**src/rtl/s9_alu_pkg.sv**
```systemverilog
// Shared types and constants for the sequential ALU front-end.
// FSM states, opcodes, flag bit positions and the opcode check.
package s9_alu_pkg;

    typedef enum logic [2:0] {
        WAIT_A  = 3'd0,
        WAIT_B  = 3'd1,
        WAIT_OP = 3'd2,
        SHOW    = 3'd3,
        ERROR   = 3'd4
    } state_t;

    typedef enum logic [2:0] {
        OP_ADD = 3'd0,
        OP_SUB = 3'd1,
        OP_AND = 3'd2,
        OP_OR  = 3'd3,
        OP_XOR = 3'd4
    } op_t;

    localparam int FLAG_N = 4;
    localparam int FLAG_Z = 3;
    localparam int FLAG_C = 2;
    localparam int FLAG_V = 1;
    localparam int FLAG_P = 0;

    function automatic logic op_is_valid(input logic [2:0] code);
        return (code <= 3'd4);
    endfunction

endpackage

```
**src/rtl/s9_alu_core.sv**
```systemverilog
// Combinational ALU datapath: result and {N,Z,C,V,P} for one operation.
// The caller registers both outputs.
module s9_alu_core
    import s9_alu_pkg::*;
#(
    parameter int WIDTH = 16
) (
    input  logic [WIDTH-1:0] a_i,
    input  logic [WIDTH-1:0] b_i,
    input  logic [2:0]       op_i,
    output logic [WIDTH-1:0] result_o,
    output logic [4:0]       flags_o
);

    logic [WIDTH:0] ext_s;
    logic           carry_s;
    logic           ovf_s;

    function automatic logic parity_f(input logic [WIDTH-1:0] v);
        return ^v;
    endfunction

    // Operation select in WIDTH+1 bits so the top bit carries C (or borrow for SUB).
    always_comb begin
        ext_s   = {(WIDTH+1){1'b0}};
        carry_s = 1'b0;
        ovf_s   = 1'b0;
        case (op_i)
            OP_ADD: begin
                ext_s   = {1'b0, a_i} + {1'b0, b_i};
                carry_s = ext_s[WIDTH];
                ovf_s   = (a_i[WIDTH-1] == b_i[WIDTH-1]) && (ext_s[WIDTH-1] != a_i[WIDTH-1]);
            end
            OP_SUB: begin
                ext_s   = {1'b0, a_i} - {1'b0, b_i};
                carry_s = ext_s[WIDTH];
                ovf_s   = (a_i[WIDTH-1] != b_i[WIDTH-1]) && (ext_s[WIDTH-1] != a_i[WIDTH-1]);
            end
            OP_AND:  ext_s = {1'b0, a_i & b_i};
            OP_OR:   ext_s = {1'b0, a_i | b_i};
            OP_XOR:  ext_s = {1'b0, a_i ^ b_i};
            default: ext_s = {(WIDTH+1){1'b0}};
        endcase
    end

    // Flag assembly from the truncated result.
    always_comb begin
        result_o         = ext_s[WIDTH-1:0];
        flags_o          = 5'b00000;
        flags_o[FLAG_N]  = ext_s[WIDTH-1];
        flags_o[FLAG_Z]  = (ext_s[WIDTH-1:0] == {WIDTH{1'b0}});
        flags_o[FLAG_C]  = carry_s;
        flags_o[FLAG_V]  = ovf_s;
        flags_o[FLAG_P]  = parity_f(ext_s[WIDTH-1:0]);
    end

endmodule

```
**src/rtl/s9_alu_seq_ctrl.sv**
```systemverilog
// Sequential ALU front-end: A, B and opcode entered on one bus, one Enter press each.
// Result and flags are held for the display; optional chaining reuses the result as A.
module s9_alu_seq_ctrl
    import s9_alu_pkg::*;
#(
    parameter int WIDTH    = 16,
    parameter bit CHAIN_EN = 1'b1
) (
    input  logic             clk,
    input  logic             reset,
    input  logic             Enter,
    input  logic             Chain,
    input  logic [WIDTH-1:0] DataIn,
    output logic [WIDTH-1:0] ToDisplay,
    output logic [4:0]       Flags,
    output logic [2:0]       Status
);

    state_t           state_q, state_d;
    logic [WIDTH-1:0] a_q, a_d;
    logic [WIDTH-1:0] b_q, b_d;
    logic [WIDTH-1:0] result_q, result_d;
    logic [WIDTH-1:0] disp_q, disp_d;
    logic [4:0]       flags_q, flags_d;
    logic             enter_q;
    logic             arm_q;
    logic             go_s;
    logic [WIDTH-1:0] core_result_s;
    logic [4:0]       core_flags_s;

    // arm_q blocks a press that was already held when reset released.
    assign go_s = Enter & ~enter_q & arm_q;

    s9_alu_core #(.WIDTH(WIDTH)) u_core (
        .a_i      (a_q),
        .b_i      (b_q),
        .op_i     (DataIn[2:0]),
        .result_o (core_result_s),
        .flags_o  (core_flags_s)
    );

    // Next-state, operand capture and display/flag selection.
    always_comb begin
        state_d  = state_q;
        a_d      = a_q;
        b_d      = b_q;
        result_d = result_q;
        disp_d   = disp_q;
        flags_d  = flags_q;
        case (state_q)
            WAIT_A: begin
                disp_d = DataIn;
                if (go_s) begin
                    a_d     = DataIn;
                    state_d = WAIT_B;
                end else begin
                    state_d = WAIT_A;
                end
            end
            WAIT_B: begin
                disp_d = DataIn;
                if (go_s) begin
                    b_d     = DataIn;
                    state_d = WAIT_OP;
                end else begin
                    state_d = WAIT_B;
                end
            end
            WAIT_OP: begin
                disp_d = {{(WIDTH-3){1'b0}}, DataIn[2:0]};
                if (go_s && op_is_valid(DataIn[2:0])) begin
                    result_d = core_result_s;
                    disp_d   = core_result_s;
                    flags_d  = core_flags_s;
                    state_d  = SHOW;
                end else if (go_s) begin
                    disp_d  = {WIDTH{1'b1}};
                    flags_d = 5'b00000;
                    state_d = ERROR;
                end else begin
                    state_d = WAIT_OP;
                end
            end
            SHOW: begin
                disp_d = result_q;
                if (go_s && Chain && CHAIN_EN) begin
                    a_d     = result_q;
                    state_d = WAIT_B;
                end else if (go_s) begin
                    flags_d = 5'b00000;
                    state_d = WAIT_A;
                end else begin
                    state_d = SHOW;
                end
            end
            ERROR: begin
                disp_d  = {WIDTH{1'b1}};
                flags_d = 5'b00000;
                if (go_s) begin
                    state_d = WAIT_A;
                end else begin
                    state_d = ERROR;
                end
            end
            default: begin
                disp_d  = {WIDTH{1'b0}};
                flags_d = 5'b00000;
                state_d = WAIT_A;
            end
        endcase
    end

    // State and datapath registers with synchronous reset.
    always_ff @(posedge clk) begin
        if (reset) begin
            state_q  <= WAIT_A;
            a_q      <= {WIDTH{1'b0}};
            b_q      <= {WIDTH{1'b0}};
            result_q <= {WIDTH{1'b0}};
            disp_q   <= {WIDTH{1'b0}};
            flags_q  <= 5'b00000;
            enter_q  <= 1'b0;
            arm_q    <= 1'b0;
        end else begin
            state_q  <= state_d;
            a_q      <= a_d;
            b_q      <= b_d;
            result_q <= result_d;
            disp_q   <= disp_d;
            flags_q  <= flags_d;
            enter_q  <= Enter;
            arm_q    <= arm_q | ~Enter;
        end
    end

    assign ToDisplay = disp_q;
    assign Flags     = flags_q;
    assign Status    = state_q;

endmodule
```
**config.mk**
```make
export PLATFORM = ihp-sg13g2
export DESIGN_NAME = s9_alu_seq_ctrl
export DESIGN_NICKNAME = d
export VERILOG_FILES = /design/src/rtl/s9_alu_pkg.sv /design/src/rtl/s9_alu_core.sv /design/src/rtl/s9_alu_seq_ctrl.sv
export SDC_FILE = /design/constraint.sdc
export NUM_CORES = 1
export LEC_CHECK = 0
export BUFFER_PORTS_ARGS = -buffer_cell sg13g2_buf_2
export CAP_MARGIN = 40
export CORE_MARGIN = 22
export CORE_UTILIZATION = 56
export CTS_BUF_LIST = sg13g2_buf_8 sg13g2_buf_16
export DETAILED_ROUTE_END_ITERATION = 8
export MAX_ROUTING_LAYER = Metal4
export PLACE_DENSITY = 0.88
export REMOVE_ABC_BUFFERS = 1
export SYNTH_ARGS = -nofsm -noshare
export SYNTH_HDL_FRONTEND = slang
export SYNTH_SLANG_ARGS = --single-unit
```
**constraint.sdc**
```tcl
create_clock -name clk -period 2.5 [get_ports clk]
set_input_delay 0.5 -clock clk [delete_from_list [all_inputs] [get_ports clk]]
set_output_delay 0.5 -clock clk [all_outputs]
set_load 0.1 [all_outputs]
```
[After elaboration in Yosys (flattened, before gate mapping)]
Cells that the tools add are included.
Operators by class
  reductions and logical operators: 14
  order comparisons: 1
  bitwise operators: 9
  muxes and demuxes: 21
  add/subtract/negate cells: 2
  eq/ne operators: 15
Operator list (count)
  $pmux W16 S5: 1
  $mux W16: 4
  $pmux W16 S4: 1
  $pmux W16 S2: 1
  $add A16 B16 Y17: 1
  $sub A16 B16 Y17: 1
  $and A16 B16 Y16: 1
  $logic_not A16 Y1: 1
  $or A16 B16 Y16: 1
  $reduce_xor A16 Y1: 1
  $xor A16 B16 Y16: 1
  $mux W5: 3
  $pmux W3 S5: 1
  $pmux W5 S3: 1
  $eq A3 B2 Y1 const B: 4
  $mux W3: 3
  $eq A3 B1 Y1 const B: 2
  $eq A3 B3 Y1 const B: 2
  $logic_not A3 Y1: 2
  $mux W2: 3
  $ne A2 B2 Y1 const B: 3
  $reduce_and A2 Y1: 3
  $logic_and A1 B1 Y1: 4
  $pmux W1 S2: 2
  other kinds (10): 15
Storage, ports and cells
  bits in registers: 74
  word-level logic and storage cells: 70
  bits of input ports: 20

[Depth between registers and ports, before layout]
Gate-level depths: netlist of the first run.
  word-level depth: 6
  depth in mapped cells: 18

[Hierarchy]
A second synthesis of the first run with hierarchy kept.
Unflattened totals
  cell total of the unflattened synthesis: 968
  area, all modules: 12312.1 µm²
By module, submodules not included
  s9_alu_seq_ctrl: seq. area each 3625.2 µm², times used 1, cells each 409, area an instance 6885.5 µm²
  s9_alu_core: seq. area each 0.0 µm², times used 1, cells each 559, area an instance 5426.6 µm²

[Least setup slack after synthesis of the first run]
Ideal clock, no wire load.
  path type: input port to flip-flop
  start point: input port DataIn[0]
  end point: register flags_q[0] (netlist: Flags[0])
  slack: 0.001 ns
  path buffers: 3
  cell stages on the path: 16
  arrival time: 2.378 ns
  cells stage by stage: buf_1 -> nor2_1 -> buf_2 -> nand2_1 -> buf_1 -> o21ai_1 -> a221oi_1 -> xnor2_1 -> xnor2_1 -> xnor2_1 -> xnor2_1 -> xnor2_1 -> xnor2_1 -> xnor2_1 -> mux2_1 -> nand2_2
Between the ends
  word-level cells in the longest chain between the ends: 5
  elaborated cells on any way between the ends: 11
  those cells by class: order compare: 1; eq/ne: 4; mux: 3; reduce/logical: 3
RTL lines
  start: declaration: RTL line s9_alu_seq_ctrl.sv:13  | input logic [WIDTH-1:0] DataIn,
  $eq A3 B3 Y1, or another cell as far along: RTL line s9_alu_core.sv:28  | case (op_i)
  $pmux W16 S5: RTL line s9_alu_core.sv:28
  $reduce_xor A16 Y1: RTL line s9_alu_core.sv:20  | return ^v;
  $mux W5 *: RTL line s9_alu_seq_ctrl.sv:71  | if (go_s && op_is_valid(DataIn[2:0])) begin
  $pmux W5 S3 *: RTL line s9_alu_seq_ctrl.sv:50  | case (state_q)
  end signal: assignment: RTL line s9_alu_seq_ctrl.sv:130  | flags_q <= flags_d;
  end: declaration: RTL line s9_alu_seq_ctrl.sv:24  | logic [4:0] flags_q, flags_d;
Mark *: on every way between the ends. The rest lies on a longest branch, timed or not.
A chain may end at the register's enable or synchronous reset.

[Final worst setup path of the first run]
  start point: register b_q[1]
  end point: register flags_q[0] (netlist: Flags[0])
Between the ends
  word-level cells in the longest chain between the ends: 5
  elaborated cells on any way between the ends: 9
  those cells by class: add/sub: 2; mux: 3; bitwise: 3; reduce/logical: 1
RTL lines
  start: declaration: RTL line s9_alu_seq_ctrl.sv:21  | logic [WIDTH-1:0] b_q, b_d;
  start signal: assignment: RTL line s9_alu_seq_ctrl.sv:118  | b_q <= {WIDTH{1'b0}};
  $sub A16 B16 Y17, or another cell as far along: RTL line s9_alu_core.sv:35  | ext_s = {1'b0, a_i} - {1'b0, b_i};
  $pmux W16 S5 *: RTL line s9_alu_core.sv:28
  $reduce_xor A16 Y1 *: RTL line s9_alu_core.sv:20
  $mux W5 *: RTL line s9_alu_seq_ctrl.sv:71
  $pmux W5 S3 *: RTL line s9_alu_seq_ctrl.sv:50
Marks and branches as above.

==> summary.txt, run 1 <==
Outcome
  – Status: finished with violations
  – Violated checks: fanout limit

Worst setup path
  – CP peak stage delay: approximately 0.26 ns
  – Setup CP Type: flop to flop
  – WP data arrival: around 2.7 ns
  – CP max FO: 5
  – CP top delay family: simple AND/OR/NAND/NOR gates
  – Most common cell on crit path: xnor2_1
  – Critical Path Slowest Stage Cell: nor4_1
  – Worst path required time: 2.68 ns
  – Crit. End Element: flop
  – CP startpoint kind: flop
  – Buffers plus inverters on the worst setup path: 2
  – Worst path cell trace: nand2b_2 > a221oi_1 > nor2_2 > buf_2 > nor4_2 > buf_1 > nor3_2 > nor4_1 > and2_1 > o21ai_1 > a22oi_1 > xnor2_1 > xnor2_1 > xnor2_1 > xnor2_1 > mux2_1 > nand2_2

Clock network
  – Num CTS Buffers: 17
  – Clock sinks: 74
  – H-Tree Depth: 4
  – CTS tree: done
  – CTS root buf: buf_8
  – Clock slew at reported path FFs: 0.03 ns
  – Worst-Skew Late Latency: 0.30 ns
  – Clk buf depth: 2
  – Hold_buf cts: 0

Synth
  – Largest family of logic cells by synthesized area: simple AND/OR/NAND/NOR gates
  – Count of different cell masters after synthesis: 40
  – Ranking of synthesized cells by area: dfrbpq_1 34%, a21oi_1 10%, nand2_1 8.8%
  – Synthesized flop and latch total: 74
  – XOR/XNOR Fraction of Synth Area: 0.03769
  – Simple-gate share of the synthesized area: 0.3185
  – Synth area leader: dfrbpq_1
  – Share of the synthesized area in the top cell type: 0.3362
  – Compound-Gate Fraction of Synth Area: 0.2207
  – Synth Warn #: 1
  – Post-Synthesis Cell Area: 10780 um^2
  – Proportion of synthesized area in mux cells: 0.01026
  – Sequential-to-total area share from yosys stat: 0.3362
  – Avg Cell Area, Syn: 12.66 um^2
  – Cells after synthesis: roughly 850
  – Main synth FF type: dfrbpq_1

Pwr
  – Sequential power share: 0.480
  – Pwr dens: 261.9 nW/um^2
  – Internal: 2744 uW
  – Clock Power Share: 0.399
  – Total power: 3437 uW
  – Net switching power figure: 692.8 uW
  – Worst VDD drop: 11370 uV
  – Combinational share of power: 0.120
  – Leak: 0.4380 uW
  – Sw Share: 0.2016

Global route
  – Vias in the first global route: 6519
  – Overall routing resource usage: 0.1449
  – First-pass GRT wire length: 40.85 mm
  – Initial antenna violation count: 0
  – Overflow after GRT: 0
  – Largest net degree at the start of global routing: 17

Finish
  – Layout cell share with drive strength beyond 1: 0.1081
  – Commonest non-fill, non-tap cell in the layout: buf_1
  – Filler cells: 884
  – Post-layout util: 0.6976
  – Area delta synth->final: 21.71%
  – Post-layout nets: 1080
  – Commonest non-fill, non-tap cells in the layout: 136 x buf_1, 130 x nand2_1, 120 x a21oi_1
  – ANT cells: 0

Die
  – Die width: 182.8 um
  – Die H: ~180 um
  – Die ar.: about 33000 um^2
  – Tapcells: 0
  – Core area: approximately 19000 um^2
  – # IOs: 44
  – Initial Util: 0.5732
  – FP Rows: 36

Drt
  – Mean routed wirelength per cell: 25.58 um
  – Pre-Repair DR Iteration Count: 5
  – Vias post-DR: 6987
  – ANT nets after route: 0
  – Vias per std cell: 6.567
  – Number of DRC markers in iteration 0: 594
  – Routed WL: 27.22 mm
  – Residual DRC count: 0

Timing
  – Hold Fails Final Rpt: 0
  – Rel. slew slack: 0.8276
  – Final Critical Period: 2.491 ns
  – RSZ-0062 raised after global routing: yes
  – Setup violators final: 0
  – Setup Skew: 0.008719 ns
  – Fin. max-slew vios: 0
  – Period Utilization, post-route: 0.9964
  – Highest Clock Rate: 0.4014 GHz
  – Slew of the pin with the lowest slew margin: 0.4323 ns
  – Fin Hold WS: 0.2962 ns
  – Max-fanout violation count: 1

Hold path
  – Worst Hold Class: flop to flop

Placement
  – HPWL Detailed: 19.80 mm
  – Number of port buffers: 43
  – RD Place Congestion: 0.6258

Job
  – Max cap viols: 0
[power groups by stage]
| stage | clock [uW] | sequential (uW) | combinational, uW |
|---|---|---|---|
| floorplan | 0 | 1720 | 188 |
| global placement | 0 | 1660 | 366 |
| detailed placement | 0 | 1660 | 372 |
| CTS | 1380 | 1650 | 383 |
| global route | 1430 | 1650 | 444 |
| finish | 1370 | 1650 | 413 |
[final cells by class]
cell class              instances  area (um^2)  area share
multi-input cells             674         6447      0.4912
flip-flops and latches         74         3634      0.2769
repair buffers                199         1604      0.1222
clock buffers                  17        749.3     0.05710
tie cells                      74        537.1     0.04092
inverters                      20        119.8    0.009125
clock inverters                 6        32.66    0.002489
[cell usage after synthesis, types with 2 or more instances]
| library cell | n |
|---|---|
| a221oi_1 | 32 |
| and2_1 | 20 |
| nor2b_1 | 21 |
| buf_4 | 5 |
| nand2b_1 | 26 |
| a21o_1 | 11 |
| nand4_1 | 5 |
| inv_4 | 2 |
| or2_1 | 13 |
| a22oi_1 | 11 |
| mux2_1 | 4 |
| buf_1 | 65 |
| nor3_1 | 28 |
| nor2b_2 | 2 |
| and4_1 | 3 |
| xor2_1 | 11 |
| buf_2 | 12 |
| nor2_1 | 99 |
| or3_1 | 5 |
| nand2_1 | 130 |
| nand3b_1 | 11 |
| a21oi_1 | 122 |
| xnor2_1 | 17 |
| nor4_1 | 9 |
| inv_1 | 18 |
| nand3_1 | 21 |
| dfrbpq_1 | 74 |
| nor4_2 | 2 |
| or4_1 | 4 |
| o21ai_1 | 59 |
[repair_timing]
action | in CTS | in global routing
pin swaps | 8 | 35
gates resized for setup | 2 | 32
setup buffers | 7 | 18
endpoints found under the setup margin | 5 | 9
[state kept, by name, summed over array words and instances (netlist names)]
signal / cells
ToDisplay: 16
a_q: 16
b_q: 16
result_q: 16
Flags: 5
Status: 3
arm_q: 1
enter_q: 1
[metal layers]
layer	global-route usage	vias to the layer above	wire, um	part of all wire
Metal2	0.2677	3176	12960	0.48
Metal1	-	3329	-	-
Metal3	0.1562	482	11510	0.42
Metal4	0.007177	0	2750	0.10
Metal5	-	-	0	0
[cell families (layout without fill, tap and decap cells)]
logic type | count (synthesis) | count (layout)
and+or+nand+nor | 405 | 405
buffers and inverters | 103 | 242
other | 1 | 74
xor gates and xnor gates | 28 | 28
DFF | 74 | 74
AOI/OAI and AO/OA | 236 | 236
muxes | 5 | 5
[worst min-delay path, cell delays in order, from the launching register on]
cell and delay (ns):
dfrbpq_1 0.17, nand2_1 0.03, a21oi_1 0.05
[worst paths after layout]
check                   startpoint               endpoint  slack [ns]  cells past startpoint
min          Flags[4]$_SDFFE_PP0P_  Flags[4]$_SDFFE_PP0P_        0.30                      2
min reg2reg  Flags[4]$_SDFFE_PP0P_  Flags[4]$_SDFFE_PP0P_        0.30                      2
max            b_q[1]$_SDFFE_PP0P_  Flags[0]$_SDFFE_PP0P_       0.009                     17
max reg2reg    b_q[1]$_SDFFE_PP0P_  Flags[0]$_SDFFE_PP0P_       0.009                     17
[stage by stage]
stage	TNS [ns]	instances	cell area, um^2	setup slack (ns)
after global routing	-0.2314	1064	13120	-0.1256
final	0	1064	13120	0.008929
after global placement	-0.08350	1016	11980	-0.08350
after CTS	-0.009020	1046	12830	-0.009020
after detailed placement	-0.1540	1016	11980	-0.1296
after floorplan	0	842	10610	0.01369
Power figures use the tool's default switching activity.
==> run 2, diff against run 1 <==
Settings changed: BUFFER_PORTS_ARGS -buffer_cell sg13g2_buf_2 to -buffer_cell sg13g2_buf_1.
==> run 2 against run 1 <==
- the flow finishes with violations (fanout limit, setup timing)
- register-to-register slack lost 0.19 ns
- die area is the same
- clock skew grew 0.0030 ns
- first-iteration DRC count grew 74%
- critical path depth shrank 2
- sequential power is essentially flat
- power grew 1.0%
==> summary.txt, run 2 (same netlist as run 1, synthesis figures left out) <==
Clock network
  – CTS tree: done
  – Clock slew at reported path FFs: 0.03 ns (about the same)
  – H-Tree Depth: 4 (unchanged)
  – CTS root buf: buf_8
  – Num CTS Buffers: 17 (unchanged)
  – Clk buf depth: 2 (unchanged)
  – Clock sinks: 74 (unchanged)
  – Worst-Skew Late Latency: 0.30 ns (about the same)
  – Hold_buf cts: 0 (unchanged)

Finish
  – Commonest non-fill, non-tap cells in the layout: 199 x buf_1, 129 x nand2_1, 117 x a21oi_1
  – Commonest non-fill, non-tap cell in the layout: buf_1
  – Area delta synth->final: 23.39%
  – Layout cell share with drive strength beyond 1: 0.07868 (-0.02940)
  – Filler cells: 832 (-5.9%)
  – ANT cells: 0 (unchanged)
  – Post-layout nets: 1109 (+2.7%)

Global route
  – Overflow after GRT: 0 (unchanged)
  – Largest net degree at the start of global routing: 17 (unchanged)
  – Initial antenna violation count: 0 (unchanged)
  – First-pass GRT wire length: 46.27 mm (+13%)
  – Vias in the first global route: 7077 (+8.6%)
  – Overall routing resource usage: 0.1663 (+0.02143)

Timing
  – Setup Skew: 0.01176 ns (+0.003038 ns)
  – Fin worst setup slack: -0.1870 ns (-0.1960 ns)
  – Hold Fails Final Rpt: 0 (unchanged)
  – Max-fanout violation count: 1 (unchanged)
  – Setup violators final: 4 (+4)
  – Fin. max-slew vios: 0 (unchanged)
  – Period Utilization, post-route: 1.075 (+0.07839)
  – Fin Hold WS: 0.3105 ns (+0.01422 ns)
  – Highest Clock Rate: 0.3722 GHz (-7.3%)
  – Slew of the pin with the lowest slew margin: 0.4626 ns (+0.03026 ns)
  – Final Critical Period: 2.687 ns (+0.1960 ns)
  – RSZ-0062 raised after global routing: yes
  – Rel. slew slack: 0.8155 (-0.01207)

Drt
  – ANT nets after route: 0 (unchanged)
  – Metal4 Wirelength: 6.122 mm (+120%)
  – Vias per std cell: 7.178 (+9.3%)
  – Mean routed wirelength per cell: 29.50 um (+15%)
  – Residual DRC count: 0 (unchanged)
  – Number of DRC markers in iteration 0: 1032 (+74%)
  – DR WL Metal3: 12.81 mm (+11%)
  – Vias post-DR: 7846 (+12%)
  – Pre-Repair DR Iteration Count: 5 (unchanged)
  – Routed WL: 32.24 mm (+18%)
  – Metal2 WL: 13.31 mm (+2.7%)

Pwr
  – Total power: 3472 uW (+1.0%)
  – Worst VDD drop: 4118 uV (-64%)
  – Pwr dens: 261.0 nW/um^2 (-0.36%)
  – Leak: 0.4340 uW (-0.92%)

Die
  – FP Rows: 36 (unchanged)
  – Die ar.: 33400 um^2 (unchanged)
  – Die width: 182.8 um (unchanged)
  – Core area: 18810 um^2 (unchanged)
  – Initial Util: 0.5732 (unchanged)
  – Tapcells: 0 (unchanged)
  – Die H: 182.8 um (unchanged)
  – # IOs: 44 (unchanged)

Worst setup path
  – Crit. End Element: flop
  – CP startpoint kind: input pin
  – CP max FO: 7 (+2)
  – Worst path required time: 2.68 ns (about the same)
  – Setup CP Type: input pin to flop
  – WP data arrival: 2.86 ns (+0.19 ns)

Placement
  – RD Place Congestion: 0.6107 (-2.4%)
  – HPWL Detailed: 19.93 mm (+0.66%)
  – Number of port buffers: 43 (unchanged)

Outcome
  – Status: finished with violations
  – Violated checks: fanout limit, setup timing

Job
  – Max cap viols: 0 (unchanged)

Hold path
  – Worst Hold Class: flop to flop
[run 2: changes by cell type in the layout (fill, tap and decap cells not counted), sizes merged]
| cell | previous run | this run |
|---|---|---|
| buf | 216 | 245 |
[run 2: per-stage QoR]
stage / TNS [ns] / utilization / instances / worst slack, ns / cell area [um^2]
2_1_floorplan: 0 / - / 842 / 0.01369 / 10610
3_3_place_gp: -0.03738 / 0.6397 / 1031 / -0.03738 / 12030
3_5_place_dp: -0.2071 / 0.6397 / 1031 / -0.1305 / 12030
4_1_cts: 0 / 0.6971 / 1079 / 0.001404 / 13110
5_1_grt: -0.7166 / 0.7073 / 1093 / -0.2670 / 13310
6_report: -0.4070 / 0.7073 / 1093 / -0.1870 / 13310
[run 2: layer usage]
layer | GRT usage | part of all wire | vias up
Metal1 | - | - | 3394
Metal2 | 0.3030 | 0.41 | 3498
Metal3 | 0.1690 | 0.40 | 954
Metal4 | 0.02600 | 0.19 | 0
Metal5 | - | 0 | -
[run 2: worst paths after layout]
kind / cells past startpoint / from / slack, ns / to
worst min-delay path: 2 / Flags[4]$_SDFFE_PP0P_ / 0.31 / Flags[4]$_SDFFE_PP0P_
worst max register to register: 17 / a_q[0]$_SDFFE_PP0P_ / -0.18 / Flags[0]$_SDFFE_PP0P_
worst min register to register: 2 / Flags[4]$_SDFFE_PP0P_ / 0.31 / Flags[4]$_SDFFE_PP0P_
worst max-delay path: 15 / DataIn[2] / -0.19 / Flags[0]$_SDFFE_PP0P_
[run 2: power breakdown]
part | internal (uW) | switching [uW]
clock | 964 | 419
combinational | 146 | 289
sequential | 1640 | 17.7
total | 2750 | 726
[run 2: timing repair]
action / CTS / global route
setup buffers: 26 / 17
endpoints found under the setup margin: 3 / 7
pin swaps: 26 / 29
resized for setup: 22 / 17
[run 2: critical path: stages]
cell and delay, ns:
buf_1 0.10, inv_1 0.18, nand2_1 0.29, o21ai_1 0.28, xnor2_1 0.19, xnor2_1 0.14, xnor2_1 0.12, xnor2_1 0.12
xnor2_1 0.12, xnor2_1 0.15, xnor2_1 0.12, xnor2_1 0.13, xnor2_1 0.14, mux2_1 0.22, nand2_2 0.06
[run 2: final cells by class]
class | count | area, um^2 | share of cell area
multi-input cells | 674 | 6456 | 0.4852
flip-flops and latches | 74 | 3636 | 0.2733
repair buffers | 228 | 1774 | 0.1334
clock buffers | 17 | 749.3 | 0.05632
tie cells | 74 | 537.1 | 0.04037
inverters | 20 | 119.8 | 0.009000
clock inverters | 6 | 32.66 | 0.002455
==> run 3, diff against run 2 <==
Settings changed: CORE_MARGIN 22 to not set, SLEW_MARGIN set to 10.
==> run 3 against run 2 <==
- the run still ends with fanout limit, setup timing unresolved
- core utilization down 0.81 points
- non-clock buffer count decreased by 14
- fmax is 4.9% higher
==> summary.txt, run 3 (same netlist as run 1, synthesis figures left out) <==
Worst setup path
  – CP startpoint kind: flop
  – Worst path required time: 2.68 ns (about the same)
  – Crit. End Element: flop
  – WP data arrival: 2.74 ns (-0.12 ns)
  – R2R Path Start: a_q[1]$_SDFFE_PP0P_
  – Setup CP Type: flop to flop
  – Critical path startpoint: a_q[1]$_SDFFE_PP0P_
  – CP max FO: 5 (-2)

Finish
  – Post-layout util: 0.6992 (-0.008101)
  – Commonest non-fill, non-tap cells in the layout: 191 x buf_1, 129 x nand2_1, 119 x a21oi_1
  – Area delta synth->final: 21.98%
  – Seq. cell area: 3638 um^2 (about the same)
  – Layout cell share with drive strength beyond 1: 0.07044 (-0.008247)
  – Final instance area: 13150 um^2 (-1.1%)
  – Post-layout nets: 1095 (-1.3%)
  – Commonest non-fill, non-tap cell in the layout: buf_1
  – Filler cells: 874 (+5.0%)
  – ANT cells: 0 (unchanged)
  – Multi-input gate area: 6425 um^2 (-0.48%)

Clock network
  – Clock sinks: 74 (unchanged)
  – CTS root buf: buf_8
  – Num CTS Buffers: 17 (unchanged)
  – CTS tree: done
  – Hold_buf cts: 0 (unchanged)
  – Worst-Skew Late Latency: 0.30 ns (about the same)
  – H-Tree Depth: 4 (unchanged)
  – Clk buf depth: 2 (unchanged)
  – Clock slew at reported path FFs: 0.03 ns (about the same)

Timing
  – Max-fanout violation count: 1 (unchanged)
  – Fin. max-slew vios: 0 (unchanged)
  – Rel. slew slack: 0.8220 (+0.006502)
  – Hold Fails Final Rpt: 0 (unchanged)
  – Highest Clock Rate: 0.3904 GHz (+4.9%)
  – Fin worst setup slack: -0.06152 ns (+0.1255 ns)
  – Slew of the pin with the lowest slew margin: 0.4462 ns (-0.01630 ns)
  – Period Utilization, post-route: 1.025 (-0.05021)
  – Setup violators final: 2 (-2)
  – Final Critical Period: 2.562 ns (-0.1255 ns)
  – RSZ-0062 raised after global routing: yes
  – Setup Skew: 0.01265 ns (+0.0008905 ns)

Outcome
  – Status: finished with violations
  – Violated checks: fanout limit, setup timing

Die
  – Die ar.: 30190 um^2 (-9.6%)
  – Tapcells: 0 (unchanged)
  – FP Rows: 36 (unchanged)
  – Initial Util: 0.5732 (unchanged)
  – Die width: 173.8 um (-4.9%)
  – Core area: 18810 um^2 (unchanged)
  – # IOs: 44 (unchanged)
  – Die H: 173.8 um (-4.9%)

Drt
  – Residual DRC count: 0 (unchanged)
  – Pre-Repair DR Iteration Count: 5 (unchanged)
  – Mean routed wirelength per cell: 25.89 um (-12%)
  – Routed WL: 27.94 mm (-13%)
  – ANT nets after route: 0 (unchanged)
  – Vias post-DR: 7242 (-7.7%)
  – Vias per std cell: 6.712 (-6.5%)
  – Number of DRC markers in iteration 0: 775 (-25%)

Global route
  – Largest net degree at the start of global routing: 17 (unchanged)
  – Vias in the first global route: 6622 (-6.4%)
  – Grt Metal3 use: 0.1782 (+0.009256)
  – Overflow after GRT: 0 (unchanged)
  – GR Layer Usage Metal2: 0.3101 (+0.007092)
  – First-pass GRT wire length: 42.84 mm (-7.4%)
  – Metal4 usage: 0.01209 (-0.01390)
  – Initial antenna violation count: 0 (unchanged)
  – Overall routing resource usage: 0.1679 (+0.001628)
  – Gr busiest metal: Metal2

Hold path
  – Worst Hold Class: flop to flop
  – Hold_sp: Flags[1]$_SDFFE_PP0P_

Placement
  – Dpl cell area: 11970 um^2 (-0.56%)
  – Number of port buffers: 43 (unchanged)
  – Dpl ws: -0.1534 ns (-0.02287 ns)
  – RD Place Congestion: 0.6987 (+14%)
  – HPWL Detailed: 19.57 mm (-1.8%)

Job
  – Max cap viols: 0 (unchanged)

Pwr
  – Worst VDD drop: 4419 uV (+7.3%)
  – Leak: 0.4363 uW (+0.52%)
  – Total power: 3449 uW (-0.68%)
  – Pwr dens: 262.2 nW/um^2 (+0.47%)
==> run 3: cell count changes in the layout (fill, tap and decap cells not counted), sizes merged <==
cell,previous run,this run
buf,245,231
==> run 3: worst paths after layout <==
kind,to,slack [ns],cells past startpoint
worst max-delay path,Flags[0]$_SDFFE_PP0P_,-0.06,15
worst min-delay path,Flags[1]$_SDFFE_PP0P_,0.32,2
worst max register to register,Flags[0]$_SDFFE_PP0P_,-0.06,15
worst min register to register,Flags[1]$_SDFFE_PP0P_,0.32,2
==> run 3: final cells by class <==
cell class,count,area share
multi-input combinational,674,0.4885
timing repair buffer,214,0.1254
clock buffer,17,0.05697
tie,74,0.04083
inverter,20,0.009243
clock inverter,6,0.002483
sequential,74,0.2766
==> run 3: worst max-delay path, cell delays in order, from the launching register on <==
cell and delay, ns:
dfrbpq_2 0.21, a22oi_1 0.11, or4_1 0.22, a22oi_1 0.18, a221oi_1 0.18, nor3_1 0.15
a21oi_1 0.12, xor2_1 0.12, o21ai_1 0.22, xor2_1 0.19, xnor2_1 0.15, xnor2_1 0.14
xnor2_1 0.12, xnor2_1 0.12, mux2_1 0.19, nand2_2 0.03
==> run 3: layer usage <==
layer / share of wire / wire length (um) / up-vias
Metal2: 0.45 / 12550 / 3256
Metal3: 0.42 / 11690 / 627
Metal5: 0 / 0 / -
Metal4: 0.13 / 3697 / 0
Metal1: - / - / 3359
==> run 3: where the power goes <==
part	switching, uW	internal, uW
Combinational	268	142
Clock	422	964
Sequential	16.2	1640
==> run 3: what timing repair did <==
action                                  CTS  global route
setup buffers                            13            21
pin swaps                                13            33
gates resized for setup                   4            29
endpoints found under the setup margin    5             7
endpoints found under the hold margin     0             0
==> run 3: per-stage QoR <==
| stage | std cells | hold slack (ns) | setup TNS, ns |
|---|---|---|---|
| 2_1_floorplan | 842 | 0.2767 | 0 |
| 3_5_place_dp | 1022 | 0.2918 | -0.1534 |
| 5_1_grt | 1079 | 0.3287 | -0.8981 |
| 4_1_cts | 1058 | 0.3186 | 0 |
| 3_3_place_gp | 1022 | 0.2904 | -0.07347 |
| 6_report | 1079 | 0.3218 | -0.09024 |
